`src/rtl/alu_pkg.sv`:
```
// Shared ALU definitions: widths, opcode tags, flag bit positions and the
// output-slice state encoding.
package alu_pkg;

  localparam int unsigned DATA_WIDTH = 32;
  localparam int unsigned OP_WIDTH   = 5;
  localparam int unsigned FLAG_WIDTH = 4;

  localparam logic [OP_WIDTH-1:0] OP_ADD = 5'd0;
  localparam logic [OP_WIDTH-1:0] OP_SUB = 5'd1;
  localparam logic [OP_WIDTH-1:0] OP_AND = 5'd2;
  localparam logic [OP_WIDTH-1:0] OP_OR  = 5'd3;
  localparam logic [OP_WIDTH-1:0] OP_SLL = 5'd4;
  localparam logic [OP_WIDTH-1:0] OP_SRA = 5'd5;

  localparam int unsigned FLAG_NE   = 0;
  localparam int unsigned FLAG_LT   = 1;
  localparam int unsigned FLAG_OVF  = 2;
  localparam int unsigned FLAG_ZERO = 3;

  typedef enum logic [1:0] {
    EMPTY = 2'd0,
    ONE   = 2'd1,
    FULL  = 2'd2
  } slice_state_t;

  // Packs the ALU status bits into flag-vector order.
  function automatic logic [FLAG_WIDTH-1:0] make_flags(input logic zero, input logic ovf,
                                                       input logic lt, input logic ne);
    logic [FLAG_WIDTH-1:0] f;
    f            = '0;
    f[FLAG_ZERO] = zero;
    f[FLAG_OVF]  = ovf;
    f[FLAG_LT]   = lt;
    f[FLAG_NE]   = ne;
    return f;
  endfunction

endpackage

```
`src/rtl/register_en.sv`:
```
// Width-parameterised D register with synchronous active-low reset and load enable.
module register_en #(
  parameter int unsigned WIDTH = 8
) (
  input  logic             clock,
  input  logic             reset_n,
  input  logic             en,
  input  logic [WIDTH-1:0] d,
  output logic [WIDTH-1:0] q
);

  always_ff @(posedge clock) begin
    if (!reset_n) begin
      q <= '0;
    end else if (en) begin
      q <= d;
    end
  end

endmodule

```
`src/rtl/alu_result_slice.sv`:
```
// Registered ALU output stage: 2-entry skid buffer with registered in_ready,
// capturing result, opcode tag and flags (zero derived at capture).
module alu_result_slice #(
  parameter int unsigned DATA_WIDTH = alu_pkg::DATA_WIDTH,
  parameter int unsigned OP_WIDTH   = alu_pkg::OP_WIDTH,
  parameter int unsigned CNT_WIDTH  = 8
) (
  input  logic                  clock,
  input  logic                  reset_n,
  input  logic                  in_valid,
  output logic                  in_ready,
  input  logic [DATA_WIDTH-1:0] in_data,
  input  logic [OP_WIDTH-1:0]   in_op,
  input  logic                  in_ne,
  input  logic                  in_lt,
  input  logic                  in_ovf,
  output logic                  out_valid,
  input  logic                  out_ready,
  output logic [DATA_WIDTH-1:0] out_data,
  output logic [OP_WIDTH-1:0]   out_op,
  output logic [3:0]            out_flags,
  output logic [CNT_WIDTH-1:0]  result_count
);

  import alu_pkg::*;

  localparam int unsigned ENTRY_WIDTH = DATA_WIDTH + OP_WIDTH + FLAG_WIDTH;

  slice_state_t           state, next_state;
  logic                   in_xfer_c, out_xfer_c;
  logic                   main_en_c, skid_en_c, main_from_skid_c;
  logic [ENTRY_WIDTH-1:0] in_entry_c, main_d_c, main_q, skid_q;

  assign in_xfer_c  = in_valid & in_ready;
  assign out_xfer_c = out_valid & out_ready;

  // Zero flag is frozen with the entry so the output never recomputes it.
  assign in_entry_c = {in_data, in_op, make_flags(~|in_data, in_ovf, in_lt, in_ne)};
  assign main_d_c   = main_from_skid_c ? skid_q : in_entry_c;

  // in_ready/out_valid are registered copies of the next-state decode.
  always_ff @(posedge clock) begin
    if (!reset_n) begin
      state        <= EMPTY;
      in_ready     <= 1'b0;
      out_valid    <= 1'b0;
      result_count <= '0;
    end else begin
      state     <= next_state;
      in_ready  <= (next_state != FULL);
      out_valid <= (next_state != EMPTY);
      if (in_xfer_c) begin
        result_count <= result_count + CNT_WIDTH'(1);
      end
    end
  end

  always_comb begin
    next_state       = state;
    main_en_c        = 1'b0;
    skid_en_c        = 1'b0;
    main_from_skid_c = 1'b0;
    case (state)
      EMPTY: begin
        if (in_xfer_c) begin
          main_en_c  = 1'b1;
          next_state = ONE;
        end
      end
      ONE: begin
        case ({in_xfer_c, out_xfer_c})
          2'b11:   main_en_c = 1'b1;
          2'b10: begin
            skid_en_c  = 1'b1;
            next_state = FULL;
          end
          2'b01:   next_state = EMPTY;
          default: next_state = ONE;
        endcase
      end
      FULL: begin
        if (out_xfer_c) begin
          main_en_c        = 1'b1;
          main_from_skid_c = 1'b1;
          next_state       = ONE;
        end
      end
      default: next_state = EMPTY;
    endcase
  end

  register_en #(.WIDTH(ENTRY_WIDTH)) u_main (
    .clock   (clock),
    .reset_n (reset_n),
    .en      (main_en_c),
    .d       (main_d_c),
    .q       (main_q)
  );

  register_en #(.WIDTH(ENTRY_WIDTH)) u_skid (
    .clock   (clock),
    .reset_n (reset_n),
    .en      (skid_en_c),
    .d       (in_entry_c),
    .q       (skid_q)
  );

  assign {out_data, out_op, out_flags} = main_q;

endmodule

```
`config.mk`:
```
export PLATFORM = ihp-sg13g2
export DESIGN_NAME = alu_result_slice
export DESIGN_NICKNAME = d
export VERILOG_FILES = /design/src/rtl/alu_pkg.sv /design/src/rtl/register_en.sv /design/src/rtl/alu_result_slice.sv
export SDC_FILE = /design/constraint.sdc
export NUM_CORES = 1
export LEC_CHECK = 0
export ABC_AREA = 1
export BUFFER_PORTS_ARGS = -buffer_cell sg13g2_buf_2
export CAP_MARGIN = 5
export CORE_MARGIN = 20
export CORE_UTILIZATION = 50
export CTS_BUF_LIST = sg13g2_buf_4 sg13g2_buf_8
export DETAILED_ROUTE_END_ITERATION = 8
export PLACE_DENSITY = 0.75
export SETUP_SLACK_MARGIN = 0.3
export SYNTH_ARGS = -nofsm -noshare
export SYNTH_HDL_FRONTEND = slang
export SYNTH_SLANG_ARGS = --single-unit
```
`constraint.sdc`:
```
create_clock -name clock -period 1.85 [get_ports clock]
set_input_delay 0.185 -clock clock [delete_from_list [all_inputs] [get_ports clock]]
set_output_delay 0.185 -clock clock [all_outputs]
set_load 0.005 [all_outputs]
```
# Word-level counts from Yosys, hierarchy flattened
# Index checks and enable logic that the tools add are counted.
# op_classes
n_reduce_logical	4
eq_ne	6
bitwise	2
addsub	1
muxes	12
# ops
cell	n
$mux 41	1
$reduce_or 32->1	1
$pmux 2 s3	2
$add 8x1->8 const B	1
$eq 2x2->1 const B	3
$mux 1	6
$eq 2x1->1 const B	2
$mux 2	2
$pmux 1 s3	1
$and 1x1->1	2
$logic_not 2->1	1
$ne 2x2->1 const B	1
$reduce_bool 2->1	1
$logic_not 1->1	1
# word_totals
ff_bits	94
out_inout_bits	51

# Depth between registers and ports, before layout
# Gate-level depths: netlist of the first run.
# depth
ltp_word	5
ltp_mapped	8
depth_no_buf	7

# By module
# A second synthesis of the first run with hierarchy kept.
# hier_totals
cells_unflattened	783
hier_area_um2	10933.6
# modules_own_cells
module	area_each_um2	cells_per_inst	seq_area_each_um2	instances
register_en	4432.6	303	2008.5	2
alu_result_slice	2068.4	177	587.9	1

# Worst setup path after synthesis of the first run
# No wires, ideal clock.
# synth_path
kind	register to register
startpoint	reg in_ready
endpoint	reg result_count[7]
path_buffers	0
path_stages_with_launch	8
setup_time_ns	0.120
setup_slack_ns	0.923
arrival_ns	0.808
cell_sequence	dfrbpq_1 nand2_2 nor2_2 nand3_1 nor3_2 nand2_2 nand2b_2 nor2b_2
# synth_via
elab_chain_cells	1
# synth_rtl
item	line	text
from (decl)	alu_result_slice.sv:11	output logic in_ready,
from (signal assigned)	alu_result_slice.sv:50	in_ready <= (next_state != FULL);
$and 1x1->1	alu_result_slice.sv:34	assign in_xfer_c = in_valid & in_ready;
to (signal assigned)	alu_result_slice.sv:53	result_count <= result_count + CNT_WIDTH'(1);
to (decl)	alu_result_slice.sv:22	output logic [CNT_WIDTH-1:0] result_count
# No other way between the ends.
# A chain may end at the register's enable or synchronous reset.

# Worst setup path in the final report of the first run
# layout_path
startpoint	reg state[1]
endpoint	reg u_main.q[22]
# layout_via
elab_chain_cells	3
elab_cells_between_ends	6
# layout_rtl
item	line	text
from (decl)	alu_result_slice.sv:29	slice_state_t state, next_state;
from (signal assigned)	alu_result_slice.sv:49	state <= next_state;
$eq 2x2->1	alu_result_slice.sv:63	case (state)
$mux 1	alu_result_slice.sv:63	
$mux 41	alu_result_slice.sv:39	assign main_d_c = main_from_skid_c ? skid_q : in_entry_c;
to (signal assigned)	register_en.sv:14	q <= '0;
to (signal assigned)	register_en.sv:16	q <= d;
to (decl)	register_en.sv:9	output logic [WIDTH-1:0] q
# Several ways; a longest one is shown, not always the timed one.

==> load_flow_metrics.sql, run 1 <==
INSERT INTO impl_metrics (metric_group, metric, value, unit) VALUES
('run_status', 'outcome', 'finished, violations left', ''),
('run_status', 'violations', 'max-fanout violations', ''),
('die', 'rows', '32', ''),
('die', 'die_height', '166.7', 'um'),
('place', 'pre_cts_ws', '0.3800', 'ns'),
('global_route', 'grt_first_pass_wirelength', '24590', 'um'),
('timing', 'setup_slack_after_layout', '0.4326', 'ns'),
('timing', 'finalClockSkew', '0.003853', 'ns'),
('die', 'top_level_ports', '95', ''),
('worst_setup_path', 'worstPathCellList', 'nor2b_1, nand2_2, buf_1, buf_1, buf_1, buf_1, nor2_1, a21oi_1, a21oi_1', ''),
('detailed_routing', 'detailedRoute.firstPassIterationCount', '4', ''),
('die', 'start_util', '0.5253', ''),
('finish', 'nets', '773', ''),
('synth', 'synthDistinctLibCells', '21', ''),
('synth', 'ys_ff_latch', '94', ''),
('power', 'design_power_total', '4.358', 'mW'),
('place', 'place.port_buffers', '94', ''),
('power', 'power.leakage', '374.0', 'nW'),
('finish', 'layout.core_utilization', '0.6565', ''),
('detailed_routing', 'final_antenna_net_count', '0', ''),
('clock_network', 'tritoncts.num_buffers', '17', ''),
('flow_run', 'drv.max_cap_violation_count', '0', ''),
('worst_setup_path', 'crit_path_start', 'state[1]$_SDFF_PN0_', ''),
('clock_network', 'cts_setup_buffers', '0', ''),
('timing', 'drv_fanout', '1', ''),
('worst_setup_path', 'cp.arrival', '1.63', 'ns'),
('clock_network', 'cts.hold.buffers_added', '0', ''),
('detailed_routing', 'drc', '0', ''),
('synth', 'postSynthCellCount', '499', ''),
('synth', 'yosysTopAreaCell', 'sg13g2_dfrbpq_1', ''),
('worst_setup_path', 'rr_worst_depth', '9', ''),
('place', 'place.detailed.instances', '710', ''),
('synth', 'synthMostInstantiatedCell', 'sg13g2_a21oi_1', ''),
('global_route', 'track_usage', '0.07621', ''),
('synth', 'mappedNetlistArea', '8021', 'sq um'),
('clock_network', 'clock_transition_at_path_regs', '0.04', 'ns'),
('detailed_routing', 'routed_via_density', '5.309', ''),
('worst_setup_path', 'crit_path_end_kind', 'flip-flop', ''),
('die', 'design.die.area', '27780', 'sq um'),
('timing', 'worst-slew-pin-transition', '0.2202', 'ns'),
('timing', 'setup_viol', '0', ''),
('timing', 'final.period_utilization', '0.7662', ''),
('worst_setup_path', 'worstReg2RegStart', 'state[1]$_SDFF_PN0_', ''),
('synth', 'top_post_synthesis_cells_by_count', 'sg13g2_a21oi_1, sg13g2_dfrbpq_1, sg13g2_o21ai_1', ''),
('synth', 'synth_area_per_cell', '16.08', 'sq um'),
('place', 'dp_hpwl', '12640', 'um'),
('timing', 'hold-worst-slack', '0.06048', 'ns'),
('worst_setup_path', 'setup.worst_path.class', 'flip-flop to flip-flop', ''),
('worst_setup_path', 'crit_fanout', '8', ''),
('timing', 'setup_tns', '0', 'ns'),
('place', 'dpl_cell_area', '9618', 'sq um'),
('synth', 'yosysWarningCount', '1', ''),
('timing', 'rsz0062_at_grt', 'no', ''),
('clock_network', 'root_buffer', 'sg13g2_buf_4', ''),
('detailed_routing', 'final_wl', '15550', 'um'),
('finish', 'stdcell_count', '729', ''),
('finish', 'layout-drive-gt1-share', '0.1674', ''),
('timing', 'fmaxAchievable', '0.7055', 'GHz'),
('clock_network', 'tritoncts', 'built', ''),
('detailed_routing', 'detailed_route_via_count', '3870', ''),
('worst_setup_path', 'crit-reg2reg-capture', 'u_main.q[22]$_SDFFE_PN0P_', ''),
('worst_setup_path', 'most_numerous_cell_on_the_critical_path', 'sg13g2_buf_1', ''),
('synth', 'synth_top_cell_area_share', '0.5741', ''),
('detailed_routing', 'wl_per_cell', '21.33', 'um'),
('finish', 'diodes', '0', ''),
('worst_setup_path', 'capturing_element_of_the_worst_setup_path', 'u_main.q[22]$_SDFFE_PN0P_', ''),
('worst_setup_path', 'critical_path.max_stage_delay', '0.20', 'ns'),
('worst_setup_path', 'critical_path_slowest_stage_cell', 'sg13g2_dfrbpq_1', ''),
('worst_hold_path', 'hold-path-cell-count', '3', ''),
('global_route', 'grt_start_max_net_pins', '17', ''),
('timing', 'timing.final.max_slew_violations', '0', '');
[metal layers]
layer / routed length [um] / global-route usage / share of wire
Metal5: 7 / 0 / 0.00045
Metal4: 348 / 0.002419 / 0.022
Metal3: 6382 / 0.1119 / 0.41
Metal2: 8815 / 0.2012 / 0.57
[registers in the layout, summed over array words and instances, names as in the netlist]
register	flops
u_skid.q	41
in_ready	1
state	2
out_valid	1
u_main.q	41
result_count	8
[power by group]
part	switching, mW	internal (mW)
Clock	0.488	0.655
Sequential	0.0322	2.88
Combinational	0.181	0.123
Total	0.700	3.66
[critical path: cells and delay by family (launching register included)]
| family | cells | cell delay, ns |
|---|---|---|
| buf+inv | 4 | 0.62 |
| simple gates | 3 | 0.33 |
| flops | 1 | 0.20 |
| compound gates | 2 | 0.14 |
[area by class of cell]
cell class,count,area (sq um)
inverters,49,266.7
repair buffers,155,1301
multi-input cells,318,2767
tie cells,94,682.2
fillers,793,5245
clock buffers,17,391.9
clock inverters,2,10.89
flip-flops and latches,94,4605
[kinds of logic after synthesis]
family | synth area share
simple gates | 0.1070
flops | 0.5741
other cells | 0.0009048
compound gates | 0.2375
buf+inv | 0.08052
[placed cells by master (no fill, tap or decap), drive strengths merged]
cell	synthesis	final
buf	37	172
a21oi	127	127
dfrbpq	94	94
tiehi	1	94
o21ai	83	83
nor2	70	70
inv	49	51
nand2	18	18
nor3	7	7
nor2b	5	5
and2	3	3
nand3b	2	2
nand3	2	2
nand2b	1	1
[worst min-delay path by stage]
stage / start / endpoint
2_1_floorplan: u_skid.q[21]$_SDFFE_PN0P_ / u_skid.q[21]$_SDFFE_PN0P_
3_3_place_gp: u_skid.q[25]$_SDFFE_PN0P_ / u_skid.q[25]$_SDFFE_PN0P_
3_5_place_dp: u_skid.q[36]$_SDFFE_PN0P_ / u_skid.q[36]$_SDFFE_PN0P_
4_1_cts: reset_n / u_main.q[35]$_SDFFE_PN0P_
5_1_grt: in_op[4] / u_skid.q[8]$_SDFFE_PN0P_
6_report: reset_n / u_main.q[35]$_SDFFE_PN0P_
Power figures use the tool's default switching activity.
==> run 2: changes to the inputs <==
ABC_AREA = 0   (was 1)
PLACE_DENSITY = 0.77   (was 0.75)
clock period = 1.2 ns   (was 1.85 ns; I/O delays follow)
==> load_flow_metrics.sql, run 2 <==
INSERT INTO impl_metrics (metric_group, metric, value, unit) VALUES
('run_status', 'outcome', 'finished, violations left', ''),
('run_status', 'violations', 'max-fanout violations', ''),
('synth', 'yosysTopAreaCell', 'sg13g2_dfrbpq_1', ''),
('detailed_routing', 'final_wl', '17380', 'um'),
('power', 'p_int', '5.978', 'mW'),
('timing', 'worst-slew-pin-transition', '0.2626', 'ns'),
('worst_setup_path', 'crit_path_end_kind', 'flip-flop', ''),
('die', 'start_util', '0.5241', ''),
('global_route', 'track_usage', '0.07857', ''),
('finish', 'layout_common_cells', 'sg13g2_buf_2, sg13g2_tiehi, sg13g2_dfrbpq_1, sg13g2_nand2_1, sg13g2_a21oi_1', ''),
('timing', 'setup_slack_after_layout', '0.09202', 'ns'),
('power', 'switching_share', '0.1747', ''),
('timing', 'slew_headroom', '0.8953', ''),
('die', 'top_level_ports', '95', ''),
('worst_setup_path', 'crit_fanout', '7', ''),
('synth', 'mappedNetlistArea', '9021', 'sq um'),
('synth', 'yosysWarningCount', '1', ''),
('worst_setup_path', 'rr_worst_depth', '8', ''),
('worst_setup_path', 'setup.worst_path.class', 'flip-flop to flip-flop', ''),
('clock_network', 'cts_max_level', '4', ''),
('power', 'p_seq_frac', '0.621', ''),
('worst_setup_path', 'worstReg2RegStart', 'state[1]$_SDFF_PN0_', ''),
('power', 'power.density_cell_area', '579.2', 'nW/um^2'),
('finish', 'nets', '810', ''),
('detailed_routing', 'detailedRoute.firstPassIterationCount', '5', ''),
('global_route', 'initial_antenna_violation_count', '0', ''),
('die', 'floorplan.tapcells', '0', ''),
('detailed_routing', 'final_antenna_net_count', '0', ''),
('die', 'rows', '34', ''),
('detailed_routing', 'wl_per_cell', '22.34', 'um'),
('finish', 'reg.largest.list', 'u_main.q x41, u_skid.q x41, result_count x8', ''),
('timing', 'drv_fanout', '1', ''),
('timing', 'final.period_utilization', '0.9233', ''),
('power', 'design_power_total', '7.243', 'mW'),
('detailed_routing', 'detail_route.iter0.violations', '193', ''),
('timing', 'finalClockSkew', '0.007938', 'ns'),
('finish', 'area.growth.synth_to_final', '38.62', '%'),
('global_route', 'globalRouteOverflowTotal', '0', ''),
('detailed_routing', 'detailed_route_via_count', '3943', ''),
('detailed_routing', 'drc', '0', ''),
('detailed_routing', 'routed_via_density', '5.068', ''),
('die', 'die_height', '174.3', 'um'),
('place', 'dpl_cell_area', '10590', 'sq um'),
('worst_setup_path', 'r2r_setup_slk', '0.09', 'ns'),
('timing', 'rsz0062_at_grt', 'yes', ''),
('worst_setup_path', 'critPathTopFamily', 'simple AND/OR/NAND/NOR gates', ''),
('worst_hold_path', 'min_to', 'in_ready$_SDFF_PN0_', ''),
('synth', 'synthDistinctLibCells', '28', ''),
('worst_setup_path', 'crit_path_start', 'state[1]$_SDFF_PN0_', ''),
('synth', 'synth_top_cell_area_share', '0.5105', ''),
('clock_network', 'clock_transition_at_path_regs', '0.04', 'ns'),
('flow_run', 'drv.max_cap_violation_count', '0', ''),
('finish', 'diodes', '0', ''),
('power', 'power.leakage', '396.9', 'nW'),
('timing', 'timing.final.max_slew_violations', '0', ''),
('clock_network', 'insertion_delay', '0.34', 'ns'),
('timing', 'fmaxAchievable', '0.9025', 'GHz'),
('worst_setup_path', 'critical_path.max_stage_delay', '0.19', 'ns'),
('place', 'dp_hpwl', '12450', 'um'),
('global_route', 'grt_pass1_vias', '4229', ''),
('power', 'switchingPower', '1.265', 'mW'),
('finish', 'layout.area.seq', '4610', 'sq um'),
('clock_network', 'max-clock-path-buffers', '2', ''),
('finish', 'multi_input_area', '3935', 'sq um'),
('worst_hold_path', 'min_from', 'out_ready', ''),
('worst_setup_path', 'critical_path_slowest_stage_cell', 'sg13g2_dfrbpq_2', ''),
('worst_setup_path', 'cp.arrival', '1.32', 'ns'),
('synth', 'synth_area_per_cell', '19.15', 'sq um'),
('die', 'core_box_area', '17210', 'sq um'),
('worst_hold_path', 'hold_class', 'input port to flip-flop', ''),
('worst_hold_path', 'hold-path-cell-count', '3', ''),
('worst_setup_path', 'path_buf_inv', '3', ''),
('power', 'ir_worst_vdd', '11.14', 'mV'),
('synth', 'ys_ff_latch', '94', ''),
('synth', 'synth_area_leaders', 'sg13g2_dfrbpq_1, sg13g2_mux2_1, sg13g2_nor3_2', ''),
('worst_setup_path', 'required', '1.41', 'ns'),
('clock_network', 'root_buffer', 'sg13g2_buf_4', ''),
('finish', 'mostFrequentLayoutCell', 'sg13g2_buf_2', ''),
('clock_network', 'tritoncts', 'built', ''),
('timing', 'finalHoldViolations', '0', ''),
('worst_setup_path', 'crit-reg2reg-capture', 'u_main.q[0]$_SDFFE_PN0P_', ''),
('die', 'die_w', '174.3', 'um'),
('synth', 'postSynthCellCount', '471', ''),
('timing', 'setup_tns', '0', 'ns'),
('synth', 'synthMostInstantiatedCell', 'sg13g2_dfrbpq_1', ''),
('worst_setup_path', 'startpoint_type_of_the_worst_setup_path', 'flip-flop', ''),
('timing', 'setup_viol', '0', ''),
('worst_setup_path', 'worstPathCellList', 'nor2b_2, nor2b_2, nor3_2, buf_1, buf_8, buf_1, nor2b_1, nor3_1', ''),
('place', 'place.port_buffers', '94', ''),
('die', 'design.die.area', '30390', 'sq um'),
('finish', 'design_area', '12500', 'sq um'),
('finish', 'filler_cell_count', '754', ''),
('place', 'routabilityCongestion', '0.5136', ''),
('global_route', 'grt_first_pass_wirelength', '27660', 'um'),
('timing', 'timing.final.crit_period', '1.108', 'ns'),
('clock_network', 'tritoncts.num_buffers', '17', ''),
('synth', 'synth.yosys.seq_area_share', '0.5105', ''),
('global_route', 'grt_start_max_net_pins', '17', ''),
('place', 'pre_cts_ws', '0.02988', 'ns'),
('synth', 'top_post_synthesis_cells_by_count', 'sg13g2_dfrbpq_1, sg13g2_nor2_1, sg13g2_nand2_1', ''),
('finish', 'layout-drive-gt1-share', '0.3728', ''),
('power', 'power.share.combinational', '0.121', ''),
('synth', 'synth_ff_type', 'sg13g2_dfrbpq_1', ''),
('clock_network', 'cts_sink_count', '94', ''),
('finish', 'layout.core_utilization', '0.7265', ''),
('power', 'relative_contribution_of_the_clock_network_to_total_power', '0.259', '');
-- run 2: cell count changes after synthesis, moves of 14 or more --
cell             previous run  this run
sg13g2_nand2_1             15        44
sg13g2_buf_8                4        18
sg13g2_mux2_1               0        41
sg13g2_o21ai_1             83         3
sg13g2_buf_2               17         1
sg13g2_a21oi_1            127        43
sg13g2_nor2b_1              4        40
sg13g2_inv_1               49         2
sg13g2_nor2_1              69        51
sg13g2_nand2b_1             0        42
sg13g2_nor3_2               1        39
-- run 2: routing by layer --
metal,up-vias,GRT usage,routed length [um]
Metal4,0,0,293
Metal5,-,0,0
Metal3,61,0.1127,6854
Metal2,1727,0.2138,10230
Metal1,2155,-,-
-- run 2: power by group through the flow --
stage	registers, mW	logic [mW]	clock network (mW)
2_1_floorplan	4.54	0.487	0
3_3_place_gp	4.54	0.654	0
3_5_place_dp	4.54	0.671	0
4_1_cts	4.49	0.842	1.94
5_1_grt	4.50	0.952	2.05
6_report	4.50	0.873	1.87
-- run 2: tightest hold or removal path: stages --
cell	delay [ns]
sg13g2_buf_2	0.06
sg13g2_nand2_2	0.07
sg13g2_a21oi_1	0.07
-- run 2: how the worst max path moves through the flow --
| stage | to | cells past startpoint |
|---|---|---|
| final | u_main.q[0]$_SDFFE_PN0P_ | 8 |
| after global routing | u_main.q[5]$_SDFFE_PN0P_ | 9 |
| after CTS | u_main.q[13]$_SDFFE_PN0P_ | 9 |
| after detailed placement | u_main.q[16]$_SDFFE_PN0P_ | 8 |
| after global placement | u_skid.q[20]$_SDFFE_PN0P_ | 8 |
| after floorplan | u_main.q[10]$_SDFFE_PN0P_ | 8 |
-- run 2: cells by family (layout without fill, tap and decap cells) --
logic type             after synthesis  after routing  synth area share
AO/OA/AOI/OAI                       48             48           0.04887
multiplexers                        41             41           0.08246
flip-flops                          94             94            0.5105
XOR/XNOR                             8              8           0.01287
buffers and inverters               36            250           0.08246
AND/OR/NAND/NOR                    243            243            0.2621
other                                1             94         0.0008045
-- run 2: metrics by stage --
step | hold slack (ns) | cells
after detailed placement | 0.2891 | 682
after CTS | 0.006859 | 770
after global routing | 0.01353 | 778
after global placement | 0.2857 | 682
final | 0.03231 | 778
after floorplan | 0.2046 | 564
-- run 2: repair_timing --
item | in CTS | in global routing
pin swaps | 9 | 10
gates resized for setup | 75 | 23
cloned | 0 | 0
hold buffers | 41 | 0
hold endpoints to repair | 43 | 0
endpoints found under the setup margin | 85 | 91
setup buffers | 16 | 8
-- run 2: area by class of cell --
type,instances,share of cell area
tie cells,94,0.05456
clock buffers,17,0.03134
repair buffers,217,0.2236
multi-input cells,340,0.3147
flip-flops and latches,94,0.3687
clock inverters,14,0.006094
inverters,2,0.001016
